==> src/rtl/yuyin_play_ctrl_pkg.sv <==
// Shared types and helpers for the voice-chip one-wire playback controller.
package yuyin_play_ctrl_pkg;

  // Transmit FSM states for the one-wire serialiser
  typedef enum logic [2:0] {
    IDLE,
    START,
    BIT_HI,
    BIT_LO,
    GAP
  } tx_state_t;

  // Byte sent to the voice chip to halt playback
  localparam logic [7:0] STOP_CODE_DEFAULT = 8'hFE;

  // Width of a down-counter able to hold the longest phase of a frame
  function automatic int cnt_width(input int t_unit, input int start_cycles,
                                   input int gap_cycles);
    int max_v;
    max_v = start_cycles;
    if (gap_cycles > max_v) max_v = gap_cycles;
    if (3 * t_unit > max_v) max_v = 3 * t_unit;
    return $clog2(max_v + 1);
  endfunction

endpackage

==> src/rtl/yuyin_onewire_tx.sv <==
// One-wire serialiser: start-low pulse, 8 pulse-width coded bits LSB first,
// then a line-high gap before the next frame may begin.
module yuyin_onewire_tx
  import yuyin_play_ctrl_pkg::*;
#(
  parameter int T_UNIT       = 10000,
  parameter int START_CYCLES = 250000,
  parameter int GAP_CYCLES   = 500000
) (
  input  logic       clk,
  input  logic       rst_n,
  input  logic [7:0] tx_byte,
  input  logic       tx_valid,
  output logic       tx_ready,
  output logic       voice_data,
  output logic       tx_busy,
  output logic       tx_done
);

  localparam int CW = cnt_width(T_UNIT, START_CYCLES, GAP_CYCLES);
  localparam logic [CW-1:0] CNT_ONE   = CW'(1);
  localparam logic [CW-1:0] CNT_TWO   = CW'(2);
  localparam logic [CW-1:0] CNT_START = CW'(START_CYCLES);
  localparam logic [CW-1:0] CNT_GAP   = CW'(GAP_CYCLES);
  localparam logic [CW-1:0] CNT_SHORT = CW'(T_UNIT);
  localparam logic [CW-1:0] CNT_LONG  = CW'(3 * T_UNIT);
  localparam logic          GAP_IS_ONE = (GAP_CYCLES == 1);

  tx_state_t     state;
  logic [CW-1:0] cnt;
  logic [7:0]    shreg;
  logic [2:0]    bit_idx;

  // A new byte is only accepted while the line is idle
  assign tx_ready = (state == IDLE);

  // Frame sequencer: every phase loads the down-counter on entry and advances at 1
  always_ff @(posedge clk or negedge rst_n) begin
    if (!rst_n) begin
      state      <= IDLE;
      cnt        <= '0;
      shreg      <= '0;
      bit_idx    <= '0;
      voice_data <= 1'b1;
      tx_busy    <= 1'b0;
      tx_done    <= 1'b0;
    end else begin
      tx_done <= 1'b0;
      case (state)
        IDLE: begin
          voice_data <= 1'b1;
          if (tx_valid) begin
            shreg      <= tx_byte;
            bit_idx    <= '0;
            cnt        <= CNT_START;
            voice_data <= 1'b0;
            tx_busy    <= 1'b1;
            state      <= START;
          end
        end
        START: begin
          if (cnt == CNT_ONE) begin
            bit_idx    <= '0;
            cnt        <= shreg[0] ? CNT_LONG : CNT_SHORT;
            voice_data <= 1'b1;
            state      <= BIT_HI;
          end else begin
            cnt <= cnt - CNT_ONE;
          end
        end
        BIT_HI: begin
          if (cnt == CNT_ONE) begin
            cnt        <= shreg[0] ? CNT_SHORT : CNT_LONG;
            voice_data <= 1'b0;
            state      <= BIT_LO;
          end else begin
            cnt <= cnt - CNT_ONE;
          end
        end
        BIT_LO: begin
          if (cnt == CNT_ONE) begin
            voice_data <= 1'b1;
            if (bit_idx == 3'd7) begin
              cnt     <= CNT_GAP;
              tx_done <= GAP_IS_ONE;
              state   <= GAP;
            end else begin
              bit_idx <= bit_idx + 3'd1;
              shreg   <= {1'b0, shreg[7:1]};
              cnt     <= shreg[1] ? CNT_LONG : CNT_SHORT;
              state   <= BIT_HI;
            end
          end else begin
            cnt <= cnt - CNT_ONE;
          end
        end
        GAP: begin
          voice_data <= 1'b1;
          if (cnt == CNT_ONE) begin
            tx_busy <= 1'b0;
            state   <= IDLE;
          end else begin
            cnt     <= cnt - CNT_ONE;
            tx_done <= (cnt == CNT_TWO);
          end
        end
        default: begin
          voice_data <= 1'b1;
          tx_busy    <= 1'b0;
          state      <= IDLE;
        end
      endcase
    end
  end

endmodule

==> src/rtl/yuyin_play_ctrl.sv <==
// Voice playback controller: turns decoded voice commands into requests,
// keeps one pending command, and hands bytes to the one-wire serialiser.
module yuyin_play_ctrl
  import yuyin_play_ctrl_pkg::*;
#(
  parameter int         T_UNIT       = 10000,
  parameter int         START_CYCLES = 250000,
  parameter int         GAP_CYCLES   = 500000,
  parameter logic [7:0] STOP_CODE    = STOP_CODE_DEFAULT
) (
  input  logic       clk,
  input  logic       rst_n,
  input  logic [6:0] yuyin_addr,
  input  logic [1:0] yuyin_one_en,
  output logic       voice_data,
  output logic       tx_busy,
  output logic       tx_done
);

  logic [1:0] en_q;
  logic [6:0] addr_q;
  logic       play_now;
  logic       stop_now;
  logic       slot_valid;
  logic       slot_stop;
  logic [7:0] slot_byte;
  logic       slot_take;
  logic       tx_ready;

  // Play on a rising play bit, or on an address change while play is held
  assign play_now  = yuyin_one_en[0] & (~en_q[0] | (yuyin_addr != addr_q));
  assign stop_now  = yuyin_one_en[1] & ~en_q[1];
  assign slot_take = slot_valid & tx_ready;

  // Previous-cycle copies of the request inputs for edge/change detection
  always_ff @(posedge clk or negedge rst_n) begin
    if (!rst_n) begin
      en_q   <= '0;
      addr_q <= '0;
    end else begin
      en_q   <= yuyin_one_en;
      addr_q <= yuyin_addr;
    end
  end

  // One-deep pending slot: newest request wins, but a queued stop is never displaced by a play
  always_ff @(posedge clk or negedge rst_n) begin
    if (!rst_n) begin
      slot_valid <= 1'b0;
      slot_stop  <= 1'b0;
      slot_byte  <= '0;
    end else if (stop_now) begin
      slot_valid <= 1'b1;
      slot_stop  <= 1'b1;
      slot_byte  <= STOP_CODE;
    end else if (play_now && !(slot_valid && slot_stop && !slot_take)) begin
      slot_valid <= 1'b1;
      slot_stop  <= 1'b0;
      slot_byte  <= {1'b0, yuyin_addr};
    end else if (slot_take) begin
      slot_valid <= 1'b0;
      slot_stop  <= 1'b0;
    end
  end

  yuyin_onewire_tx #(
    .T_UNIT      (T_UNIT),
    .START_CYCLES(START_CYCLES),
    .GAP_CYCLES  (GAP_CYCLES)
  ) u_tx (
    .clk       (clk),
    .rst_n     (rst_n),
    .tx_byte   (slot_byte),
    .tx_valid  (slot_valid),
    .tx_ready  (tx_ready),
    .voice_data(voice_data),
    .tx_busy   (tx_busy),
    .tx_done   (tx_done)
  );

endmodule

==> config.mk <==
export PLATFORM = ihp-sg13g2
export DESIGN_NAME = yuyin_play_ctrl
export DESIGN_NICKNAME = d
export VERILOG_FILES = /design/src/rtl/yuyin_play_ctrl_pkg.sv /design/src/rtl/yuyin_onewire_tx.sv /design/src/rtl/yuyin_play_ctrl.sv
export SDC_FILE = /design/constraint.sdc
export NUM_CORES = 1
export LEC_CHECK = 0
export ABC_CLOCK_PERIOD_IN_PS = 3350
export BUFFER_PORTS_ARGS = -buffer_cell sg13g2_buf_4
export CORE_MARGIN = 22
export CORE_UTILIZATION = 60
export DETAILED_ROUTE_END_ITERATION = 8
export PLACE_DENSITY = 0.78
export SLEW_MARGIN = 20
export SYNTH_ARGS = -nofsm -noshare
export SYNTH_HDL_FRONTEND = slang
export SYNTH_SLANG_ARGS = --single-unit
export TNS_END_PERCENT = 20
==> constraint.sdc <==
create_clock -name clk -period 3.35 [get_ports clk]
set_clock_uncertainty 0.2 [all_clocks]
set_input_delay 0.1675 -clock clk [delete_from_list [all_inputs] [get_ports clk]]
set_output_delay 0.1675 -clock clk [all_outputs]
set_load 0.005 [all_outputs]
Word-level counts from Yosys, hierarchy flattened
Cells that the tools add are included. W data, S select, Z words.

Output and inout port bits: 3. Input bits: 11. Word-level logic and storage cells: 96. Register bits: 55.

Multiplexer cells: 40. Reduce and logical (&&, ||, !) cells: 19. Bitwise gates (word level): 7. Equal/unequal tests: 16. Add/subtract/negate cells: 2.

Operators by type and width (number): $mux W19 (6); $pmux W19 S5 (1); $mux W15 (3); $mux W8 (5); $mux W3 (9); $eq A19 B1 Y1 const B (1); $eq A19 B2 Y1 const B (1); $sub A19 B1 Y19 const B (1); $pmux W8 S2 (1); $pmux W3 S5 (1); $mux W1 (11); $ne A2 B1 Y1 const B (5); $reduce_and A5 Y1 (2); $pmux W3 S3 (1); $ne A7 B7 Y1 (1); $eq A3 B2 Y1 const B (2); $eq A3 B3 Y1 const B (2); $ne A2 B2 Y1 const B (3); $pmux W1 S3 (2); $reduce_and A3 Y1 (2); $reduce_bool A3 Y1 (2); $reduce_bool A5 Y1 (1); $reduce_and A4 Y1 (1); $reduce_bool A2 Y1 (2); other kinds (11) (18).

Logic depth before layout (Yosys ltp)
Gate-level depths: netlist of run 1.

Depth in word-level cells: 8. Depth in mapped cells: 8. Mapped depth without buffers: 6.

Modules after synthesis
Synthesis of run 1 repeated with hierarchy kept, for this count alone.

Cells, all modules: 321. Area total of the unflattened synthesis: 5290.6 um^2.

By module, submodules not included: yuyin_onewire_tx (times used 1, seq. area each 1763.6 um^2, area an instance 3859.1 um^2, cells each 260); yuyin_play_ctrl (times used 1, seq. area each 930.8 um^2, area an instance 1431.6 um^2, cells each 61).

Worst setup path before layout of run 1
Ideal clock, no wire load.

Path kind: register -> register. Start point: register u_tx.cnt[12]. End point: register u_tx.shreg[0]. Library setup time: 0.118 ns. Data arrival time: 1.148 ns. Buffers on the path: 0. Required time: 3.032 ns. Cell stages (with the launch flop): 7. Clock period less this slack: 1.466 ns. Setup slack: 1.884 ns. Cell sequence: dfrbpq_1 -> nor4_2 -> and4_1 -> nand3_1 -> nor2_2 -> a21oi_2 -> mux2_1.

Cells in the longest elaborated chain, start to end: 3.

Ends and longest elaborated chain: from (decl) (line yuyin_onewire_tx.sv:30) `logic [CW-1:0] cnt;`; from (signal assigned) (line yuyin_onewire_tx.sv:64) `cnt <= shreg[0] ? CNT_LONG : CNT_SHORT;`; from (signal assigned) (line yuyin_onewire_tx.sv:68) `cnt <= cnt - CNT_ONE;`; from (signal assigned) (line yuyin_onewire_tx.sv:73) `cnt <= shreg[0] ? CNT_SHORT : CNT_LONG;`; $eq A19 B1 Y1 (line yuyin_onewire_tx.sv:81) `if (cnt == CNT_ONE) begin`; $ne A2 B1 Y1 (no source line); $reduce_and A4 Y1 (no source line); to (signal assigned) (line yuyin_onewire_tx.sv:53) `shreg <= tx_byte;`; to (signal assigned) (line yuyin_onewire_tx.sv:89) `shreg <= {1'b0, shreg[7:1]};`; to (decl) (line yuyin_onewire_tx.sv:31) `logic [7:0] shreg;`.

No other way between the ends. A chain may end at the register's enable or synchronous reset.

Final worst setup path of run 1
Start point: register u_tx.cnt[2]. End point: register u_tx.cnt[15].

Cells in the longest elaborated chain, start to end: 3. Elaborated cells on any way between the ends: 9. Classes of those cells: 1 x add/sub; 2 x eq/ne; 5 x mux; 1 x reduce/logical.

Ends and longest elaborated chain: $sub A19 B1 Y19 / $eq A19 B1 Y1 (equally long branches); $mux W19, or another cell as far along (line yuyin_onewire_tx.sv:99) `if (cnt == CNT_ONE) begin`; $pmux W19 S5 / $reduce_and A3 Y1 (equally long branches).

Parallel ways exist; a longest one is shown, timed or not. The select of a mux whose other input is x is not followed.

==> results of run 1 <==
flip-flops by register name (all words and copies together), names as in the netlist:
register,flops
slot_valid,1
u_tx.bit_idx,3
slot_stop,1
u_tx.tx_busy,1
slot_byte,8
u_tx.shreg,8
u_tx.cnt,19
u_tx.tx_done,1
en_q,2
u_tx.voice_data,1
addr_q,7
u_tx.state,3
repair_timing:
item / 4_1_cts / 5_1_grt
setup buffers: 0 / 0
endpoints found under the hold margin: 18 / 0
resized for setup: 0 / 0
hold buffers: 10 / 0
cell usage in the layout (no fill, tap or decap), drive strengths merged, types with 9 or more instances in the layout:
cell | synthesis | layout
o21ai | 40 | 40
buf | 9 | 43
a21o | 11 | 11
nor2b | 9 | 9
inv | 13 | 14
dlygate4sd3 | 0 | 10
dfrbpq | 55 | 55
a21oi | 24 | 24
nor2 | 30 | 30
nand3 | 20 | 20
nand2 | 23 | 23
mux2 | 17 | 17
kinds of logic after synthesis:
| kind of cell | count (synthesis) | synth area share |
|---|---|---|
| and+or+nand+nor | 127 | 0.2248 |
| AOI/OAI and AO/OA | 82 | 0.1559 |
| DFF | 55 | 0.5144 |
| buffers and inverters | 22 | 0.02667 |
| muxes | 17 | 0.05889 |
| xor gates and xnor gates | 7 | 0.01940 |
power groups by stage:
| stage | sequential (W) | clock [W] | combinational [W] |
|---|---|---|---|
| detailed placement | 0.00110 | 0 | 0.000172 |
| global route | 0.00110 | 0.000266 | 0.000201 |
| floorplan | 0.00108 | 0 | 0.000126 |
| finish | 0.00109 | 0.000234 | 0.000181 |
| CTS | 0.00109 | 0.000243 | 0.000180 |
| global placement | 0.00110 | 0 | 0.000170 |
per-layer routing:
metal	vias up	GRT usage	part of all wire
Metal1	1235	-	-
Metal2	1085	0.1804	0.54
Metal3	63	0.09268	0.42
Metal4	0	0	0.044
Metal5	-	0	0
layout make-up:
cell class | instances | area [sq um]
clock buffers | 9 | 130.6
clock inverters | 1 | 5.443
fillers | 390 | 2638
inverters | 13 | 70.76
multi-input cells | 233 | 2404
flip-flops and latches | 55 | 2694
repair buffers | 44 | 504.4
critical path: cells and delay by family, from the launching register on:
| family | cells | cell delay, ns |
|---|---|---|
| flops | 1 | 0.25 |
| compound gates | 1 | 0.03 |
| simple gates | 5 | 1.16 |
path summary, 6_finish.rpt:
check,end,cells past startpoint
min in group asynchronous,slot_byte[7],2
worst min-delay path,u_tx.cnt[18],2
worst max register to register,u_tx.cnt[15],6
max in group asynchronous,slot_byte[2],5
worst max-delay path,u_tx.cnt[15],6
worst min register to register,u_tx.cnt[18],2
per-stage QoR:
step	hold slack [ns]	utilization
after CTS	0.1058	0.6877
final	0.1010	0.6877
after global placement	0.06673	0.6523
after floorplan	-0.0002702	-
after detailed placement	0.06617	0.6523
after global routing	0.1226	0.6877
==> flow_summary.ini, run 1 <==
[status]
status = completed

[power]
finalPower_w = 0.001504
power_frac_comb = 0.120
vdd_ir_drop_max_mv = 3.136
p_int_w = 0.001210
sw_frac_of_total = 0.1949
switchingPower_w = 0.0002930
p_seq_frac = 0.724
powerDensity_mw_per_mm2 = 258.8
p_leak_nw = 200.0
clockPowerShare = 0.156

[floorplanning]
die_h_um = 137.4
io-pin-count = 14
coreArea_sq_mm = 0.008448
dieArea_sq_mm = 0.01889
die_width_um = 137.4
row_count = 24
start_util = 0.6201
num_tap_cells = 0

[detailed_routing]
drc_errors = 0
totalWireLength_um = 8720
wl_metal4_um = 383
wl_metal3_um = 3643
via_per_inst = 6.713
wl_metal2_um = 4694
drtIter0Drc = 150
postRouteAntennaNets = 0
vias = 2383
wire_per_inst_um = 24.56
firstDrtPassIters = 4

[placed_design]
pre_cts_ws_ns = 1.644
dp_cells = 335
post_dp_cell_area_sq_mm = 0.005510
dp_hpwl_um = 6745
port_buffers = 13
gp_congestion = 0.4950

[clocking]
root_buffer = buf_4
clk_path_buf_depth = 2
insertion_delay_ns = 0.23
cts_tree = done
cts_buffers = 9
htree_levels = 3
clkSinkCount = 55
cts.clk_slew.worst_paths_ns = 0.05

[logic_synthesis]
syn_avg_cell_area_sq_um = 16.90
synth.distinct_cells = 28
synth_area_leaders = dfrbpq_1, o21ai_1, mux2_1, a21oi_1, nor2_1
synth_nets = 321
ys_ff_latch = 55
yosys-top-cells-count = dfrbpq_1, o21ai_1, nor2_1
syn-cell-area_sq_mm = 0.005238
ys.flop_type = dfrbpq_1
synth_largest_area_cell = dfrbpq_1
synth_warnings = 1
synthCells = 310
synth_top_area_share = 0.5144
seq_area_frac_synth = 0.5144
yosysMostFrequentCell = dfrbpq_1

[setup_path]
crit_path_start = u_tx.cnt[2]
crit_path_end_kind = register
r2r_slack_ns = 1.59
crit_path_max_fanout = 8
crit_required_ns = 3.27
critPathLaunchType = register
slowest_delay_ns = 0.38
cp.arrival_ns = 1.68
slowest_stage = nand3_1
crit_type = register to register
crit_chain = nor3_2, nand3_1, nor2_1, and3_1, and4_1, a21oi_1
r2r_start = u_tx.cnt[2]

[timing]
worst_pin_slew_ns = 0.3695
report.final.hold_viol_count = 0
layout_min_cycle_time_ns = 1.758
setup_viol = 0
max_clock_freq_mhz = 568.7
finalWorstSetupSlack_ns = 1.592
post-route-period-util = 0.5249
timing.slew.headroom = 0.8526
rsz0062_at_grt = no
drv_slew = 0
finalSetupTns_ns = 0
drv_fanout = 0

[global_route]
antenna_found_initial = 0
grt_pass1_vias = 2415
grt_overflow = 0
grt_max_degree = 9
grt_pass1_wl_um = 14560
grt_usage = 0.06548

[final_layout]
post_route_cells_drive_above_1_share = 0.08732
diodes = 0
final_cells = 355
area_delta_synth_final_pct = 10.91
finalNetCount = 367
final_cell_area_sq_mm = 0.005810

[min_path]
worstHoldStart = u_tx.cnt[18]
hold_path_class = register to register

[job]
maxCapViolCount = 0
Power figures use the tool's default switching activity.
==> run 2: changes to the inputs <==
Settings changed: ABC_AREA set to 1, ABC_CLOCK_PERIOD_IN_PS 3350 to 1400, CORE_UTILIZATION 60 to 54, PLACE_DENSITY 0.78 to 0.74.
Clock period 3.35 ns to 1.4 ns, I/O delays scaled along.
==> flow_summary.ini, run 2 <==
[status]
status = completed

[logic_synthesis]
synthCells = 340
synth_top_area_share = 0.5253
seq_area_frac_synth = 0.5253
synth_nets = 351
synth.distinct_cells = 29
yosysMostFrequentCell = nand2_1
syn_avg_cell_area_sq_um = 15.09
synth_xor_xnor_area_share = 0.01132
synth_largest_area_cell = dfrbpq_1
synth_comb_area_leader = simple AND/OR/NAND/NOR gates
ys_ff_latch = 55
synth_warnings = 1
synthSimpleGateAreaFrac = 0.2798
synth-compound-area-share = 0.1210
synth_area_leaders = dfrbpq_1, nand2_1, o21ai_1, nor2_1, inv_1
syn-cell-area_sq_mm = 0.005129
synthMuxAreaShare = 0
ys.flop_type = dfrbpq_1
yosys-top-cells-count = nand2_1, dfrbpq_1, o21ai_1

[detailed_routing]
firstDrtPassIters = 4
postRouteAntennaNets = 0
drc_errors = 0
drtIter0Drc = 182
wire_per_inst_um = 19.66
totalWireLength_um = 8413
via_per_inst = 5.815
vias = 2489

[final_layout]
largest-register = u_tx.cnt
post_route_cells_drive_above_1_share = 0.1799
num-fill-cells = 459
largestRegisters = u_tx.cnt: 19 flops, slot_byte: 8 flops, u_tx.shreg: 8 flops
finalNetCount = 440
final_cells = 428
largest_reg_flops = 19
diodes = 0
seq_area_sq_mm = 0.002702
layout_commonest_cell = nand2_1
multi_input_area_sq_mm = 0.002183
final_cell_mix = nand2_1, dfrbpq_1, o21ai_1
area_delta_synth_final_pct = 19.28

[floorplanning]
die_h_um = 141.5
row_count = 25
start_util = 0.5598
die_width_um = 141.5
coreArea_sq_mm = 0.009163
dieArea_sq_mm = 0.02001
num_tap_cells = 0
io-pin-count = 14

[clocking]
insertion_delay_ns = 0.23
cts_tree = done
cts.clk_slew.worst_paths_ns = 0.05
clk_path_buf_depth = 2
root_buffer = buf_4
clkSinkCount = 55
cts_buffers = 9
htree_levels = 3

[placed_design]
dp_cells = 401
gp_congestion = 0.4948
dp_hpwl_um = 6513
port_buffers = 13

[setup_path]
r2r_end = u_tx.cnt[4]
crit_required_ns = 1.30
crit_path_end_kind = register
r2r_slack_ns = 0.003
cp.arrival_ns = 1.30
critPathLaunchType = register
crit_path_max_fanout = 7
crit_type = register to register
r2r_start = u_tx.cnt[6]
reg2regPathDepth = 10

[global_route]
antenna_found_initial = 0
grt_overflow = 0
grt_max_degree = 9
grt_usage = 0.06138
grt_pass1_vias = 2506
grt_pass1_wl_um = 14150

[timing]
worst_pin_slew_ns = 0.2250
post-route-period-util = 0.9979
drv_slew = 0
layout_min_cycle_time_ns = 1.397
rsz0062_at_grt = yes
drv_fanout = 0
max_clock_freq_mhz = 715.8
timing.slew.headroom = 0.9103
setup_viol = 0
report.final.hold_viol_count = 0

[power]
vdd_ir_drop_max_mv = 4.970
finalPower_w = 0.002869
powerDensity_mw_per_mm2 = 468.9
p_leak_nw = 228.2

[min_path]
worstHoldStart = u_tx.shreg[2]
hold_depth = 2
min_to = u_tx.shreg[2]
hold_path_class = register to register

[job]
maxCapViolCount = 0
-- run 2: changes by cell type after synthesis, moves of 8 or more --
cell     before  now
nor2_1       26   37
o21ai_1      40   50
inv_1        13   32
mux2_1       17    0
a21o_1       11    3
nand2_1      23   69
a21oi_1      23   11
-- run 2: kinds of logic after synthesis --
logic type | Yosys count
AND/OR/NAND/NOR | 172
AO/OA/AOI/OAI | 66
flip-flops | 55
buffers and inverters | 43
XOR/XNOR | 4
-- run 2: power by group --
| part | internal [W] | switching (W) |
|---|---|---|
| clock | 0.000239 | 0.000318 |
| sequential | 0.00213 | 0.0000246 |
| combinational | 0.0000823 | 0.0000775 |
-- run 2: final cells by class --
cell class                      count  share of cell area
Clock buffer                        9             0.02135
Clock inverter                      1           0.0008897
Inverter                           38             0.03677
Multi-Input combinational cell    242              0.3568
Sequential cell                    55              0.4416
Timing Repair Buffer               83              0.1426
-- run 2: layer usage --
metal | part of all wire | wire, um | GRT usage
Metal5 | 0 | 0 | 0
Metal4 | 0.035 | 295 | 0
Metal3 | 0.43 | 3619 | 0.09501
Metal2 | 0.53 | 4498 | 0.1584
-- run 2: stage by stage --
stage               utilization  TNS, ns  area [sq um]  setup WS (ns)  hold WS, ns
floorplan                     -        0          5129        0.02297     -0.09777
global placement         0.6170        0          5654        0.01584     -0.03499
detailed placement       0.6170        0          5654       0.005481     -0.03237
finish                   0.6677        0          6118       0.002947      0.09186
global route             0.6677   -1.955          6118        -0.1090      0.07660
CTS                      0.6513        0          5968      0.0001091      0.09006
-- run 2: how the worst max path moves through the flow --
stage	start	endpoint	slack, ns
2_1_floorplan	u_tx.state[1]	u_tx.shreg[5]	0.02
3_3_place_gp	u_tx.cnt[9]	u_tx.cnt[18]	0.02
3_5_place_dp	u_tx.cnt[5]	u_tx.cnt[3]	0.005
4_1_cts	u_tx.cnt[9]	u_tx.cnt[3]	0.0001
5_1_grt	u_tx.cnt[9]	u_tx.cnt[18]	-0.11
6_report	u_tx.cnt[6]	u_tx.cnt[4]	0.003
-- run 2: what timing repair did --
action	4_1_cts	5_1_grt
endpoints found under the setup margin	3	42
resized for setup	2	25
pin swaps	1	17
setup buffers	1	6
endpoints found under the hold margin	26	0
hold buffers	10	0
-- run 2: critical path, stage by stage (launching register included) --
cell and delay [ns]:
dfrbpq_1 0.19, nor2_2 0.07, nand3_1 0.11, nor2_2 0.08, nand3_1 0.08, buf_4 0.11, nand2_2 0.06, a21oi_2 0.10
buf_8 0.11, buf_1 0.08, o21ai_1 0.09
==> run 3: changes to the inputs <==
Settings changed: ABC_CLOCK_PERIOD_IN_PS 1400 to 1490, CORE_UTILIZATION 54 to 60, PLACE_DENSITY 0.74 to 0.78.
Clock period 1.4 ns to 1.49 ns, I/O delays scaled along.
==> flow_summary.ini, run 3 (same netlist as run 2, synthesis figures left out) <==
[setup_path]
slowest_stage = dlygate4sd3_1
crit_required_ns = 1.41
crit_path_start = yuyin_addr[5]
crit_path_max_fanout = 8
crit_chain = dlygate4sd3_1, buf_4, xor2_1, nor4_1, nand2_2, nand2_2, buf_8, nand2_2, nor2_2, nor2_1
cp.arrival_ns = 1.38
cp_common_cell = nand2_2
reg2regPathDepth = 10
path_buf_inv = 3
critPathLaunchType = input port
crit_path_end_kind = register
endpoint = slot_byte[3]
r2r_end = u_tx.shreg[2]
r2r_start = u_tx.cnt[9]
r2r_slack_ns = 0.06
crit_cells = 10
cp_top_family = simple AND/OR/NAND/NOR gates
crit_type = input port to register
slowest_delay_ns = 0.39

[clocking]
root_buffer = buf_4
htree_levels = 3
insertion_delay_ns = 0.23
clk_path_buf_depth = 2
clkSinkCount = 55
cts_buffers = 9
cts.clk_slew.worst_paths_ns = 0.05
cts_tree = done

[placed_design]
gp_congestion = 0.4833
pre_cts_ws_ns = 0.02295
port_buffers = 13
dp_hpwl_um = 6262

[detailed_routing]
via_per_inst = 6.127
postRouteAntennaNets = 0
wire_per_inst_um = 21.50
drtIter0Drc = 181
vias = 2512
totalWireLength_um = 8816
wl_metal3_um = 3373
drc_errors = 0
wl_metal4_um = 536
wl_metal2_um = 4906
firstDrtPassIters = 4

[floorplanning]
io-pin-count = 14
coreArea_sq_mm = 0.008361
die_h_um = 136.5
row_count = 24
die_width_um = 136.5
num_tap_cells = 0
start_util = 0.6135
dieArea_sq_mm = 0.01862

[global_route]
grt_usage = 0.06595
grt_pass1_wl_um = 13610
grt_pass1_vias = 2342
antenna_found_initial = 0
grt_overflow = 0
grt_max_degree = 9

[timing]
post-route-period-util = 0.9829
layout_min_cycle_time_ns = 1.464
finalWorstSetupSlack_ns = 0.02552
rsz0062_at_grt = yes
drv_slew = 0
timing.slew.headroom = 0.8989
max_clock_freq_mhz = 682.8
setup_viol = 0
worst_pin_slew_ns = 0.2535
report.final.hold_viol_count = 0
drv_fanout = 0

[final_layout]
area_delta_synth_final_pct = 17.33
largest_reg_flops = 19
post_route_cells_drive_above_1_share = 0.1927
largest-register = u_tx.cnt
finalNetCount = 422
layout_commonest_cell = nand2_1
fin_util = 0.7198
final_cell_mix = nand2_1, o21ai_1, dfrbpq_1
largestRegisters = u_tx.cnt: 19 flops, slot_byte: 8 flops, u_tx.shreg: 8 flops
diodes = 0

[power]
powerDensity_mw_per_mm2 = 454.5
vdd_ir_drop_max_mv = 6.798
p_leak_nw = 188.2

[status]
status = completed

[job]
maxCapViolCount = 0

[min_path]
hold_path_class = input port to register
hold_depth = 3
-- run 3: layout make-up --
class,count,area (sq um)
timing repair buffer,65,758.4
multi-input combinational,242,2197
clock inverter,1,5.443
fill,370,2342
sequential,55,2703
clock buffer,9,130.6
inverter,38,223.2
-- run 3: stage by stage --
| stage | total power [W] | hold WS, ns | cells | setup TNS [ns] | instance area [sq um] |
|---|---|---|---|---|---|
| after floorplan | 0.002111 | -0.09327 | 340 | 0 | 5129 |
| after global placement | 0.002171 | -0.03018 | 384 | 0 | 5528 |
| after detailed placement | 0.002175 | -0.02977 | 384 | 0 | 5528 |
| after CTS | 0.002710 | 0.09689 | 404 | 0 | 5828 |
| after global routing | 0.002815 | 0.02229 | 410 | -0.2529 | 6018 |
| final | 0.002736 | 0.008562 | 410 | 0 | 6018 |
-- run 3: worst register-to-register path, stage by stage, from the launching register on --
cell and delay [ns]:
dfrbpq_2 0.20, inv_2 0.04, nand3_1 0.13, nor2_2 0.10, nand3_1 0.09, buf_4 0.11, a21oi_2 0.09, o21ai_1 0.11
buf_2 0.13, nand2_1 0.04, o21ai_1 0.05
-- run 3: worst min-delay path by stage --
stage	from	to	slack, ns
after detailed placement	yuyin_one_en[1]	en_q[1]	-0.03
after global placement	yuyin_one_en[1]	en_q[1]	-0.03
after floorplan	yuyin_addr[0]	addr_q[0]	-0.09
final	yuyin_addr[1]	slot_byte[1]	0.009
after global routing	yuyin_addr[4]	slot_byte[4]	0.02
after CTS	u_tx.shreg[3]	u_tx.shreg[3]	0.1
-- run 3: where the power goes --
| group | switching [W] | total, W | internal (W) |
|---|---|---|---|
| combinational | 0.0000834 | 0.000171 | 0.0000878 |
| sequential | 0.0000273 | 0.00203 | 0.00200 |
| clock | 0.000314 | 0.000539 | 0.000225 |
| total | 0.000424 | 0.00274 | 0.00231 |
-- run 3: timing repair --
action	CTS	global route
setup buffers	0	5
hold endpoints to repair	23	3
hold buffers	10	3
setup endpoints to repair	0	41
resized for setup	0	38
-- run 3: routing by layer --
| metal | share of wire | GRT usage |
|---|---|---|
| Metal2 | 0.56 | 0.1842 |
| Metal3 | 0.38 | 0.09160 |
| Metal4 | 0.061 | 0 |
| Metal5 | 0 | 0 |
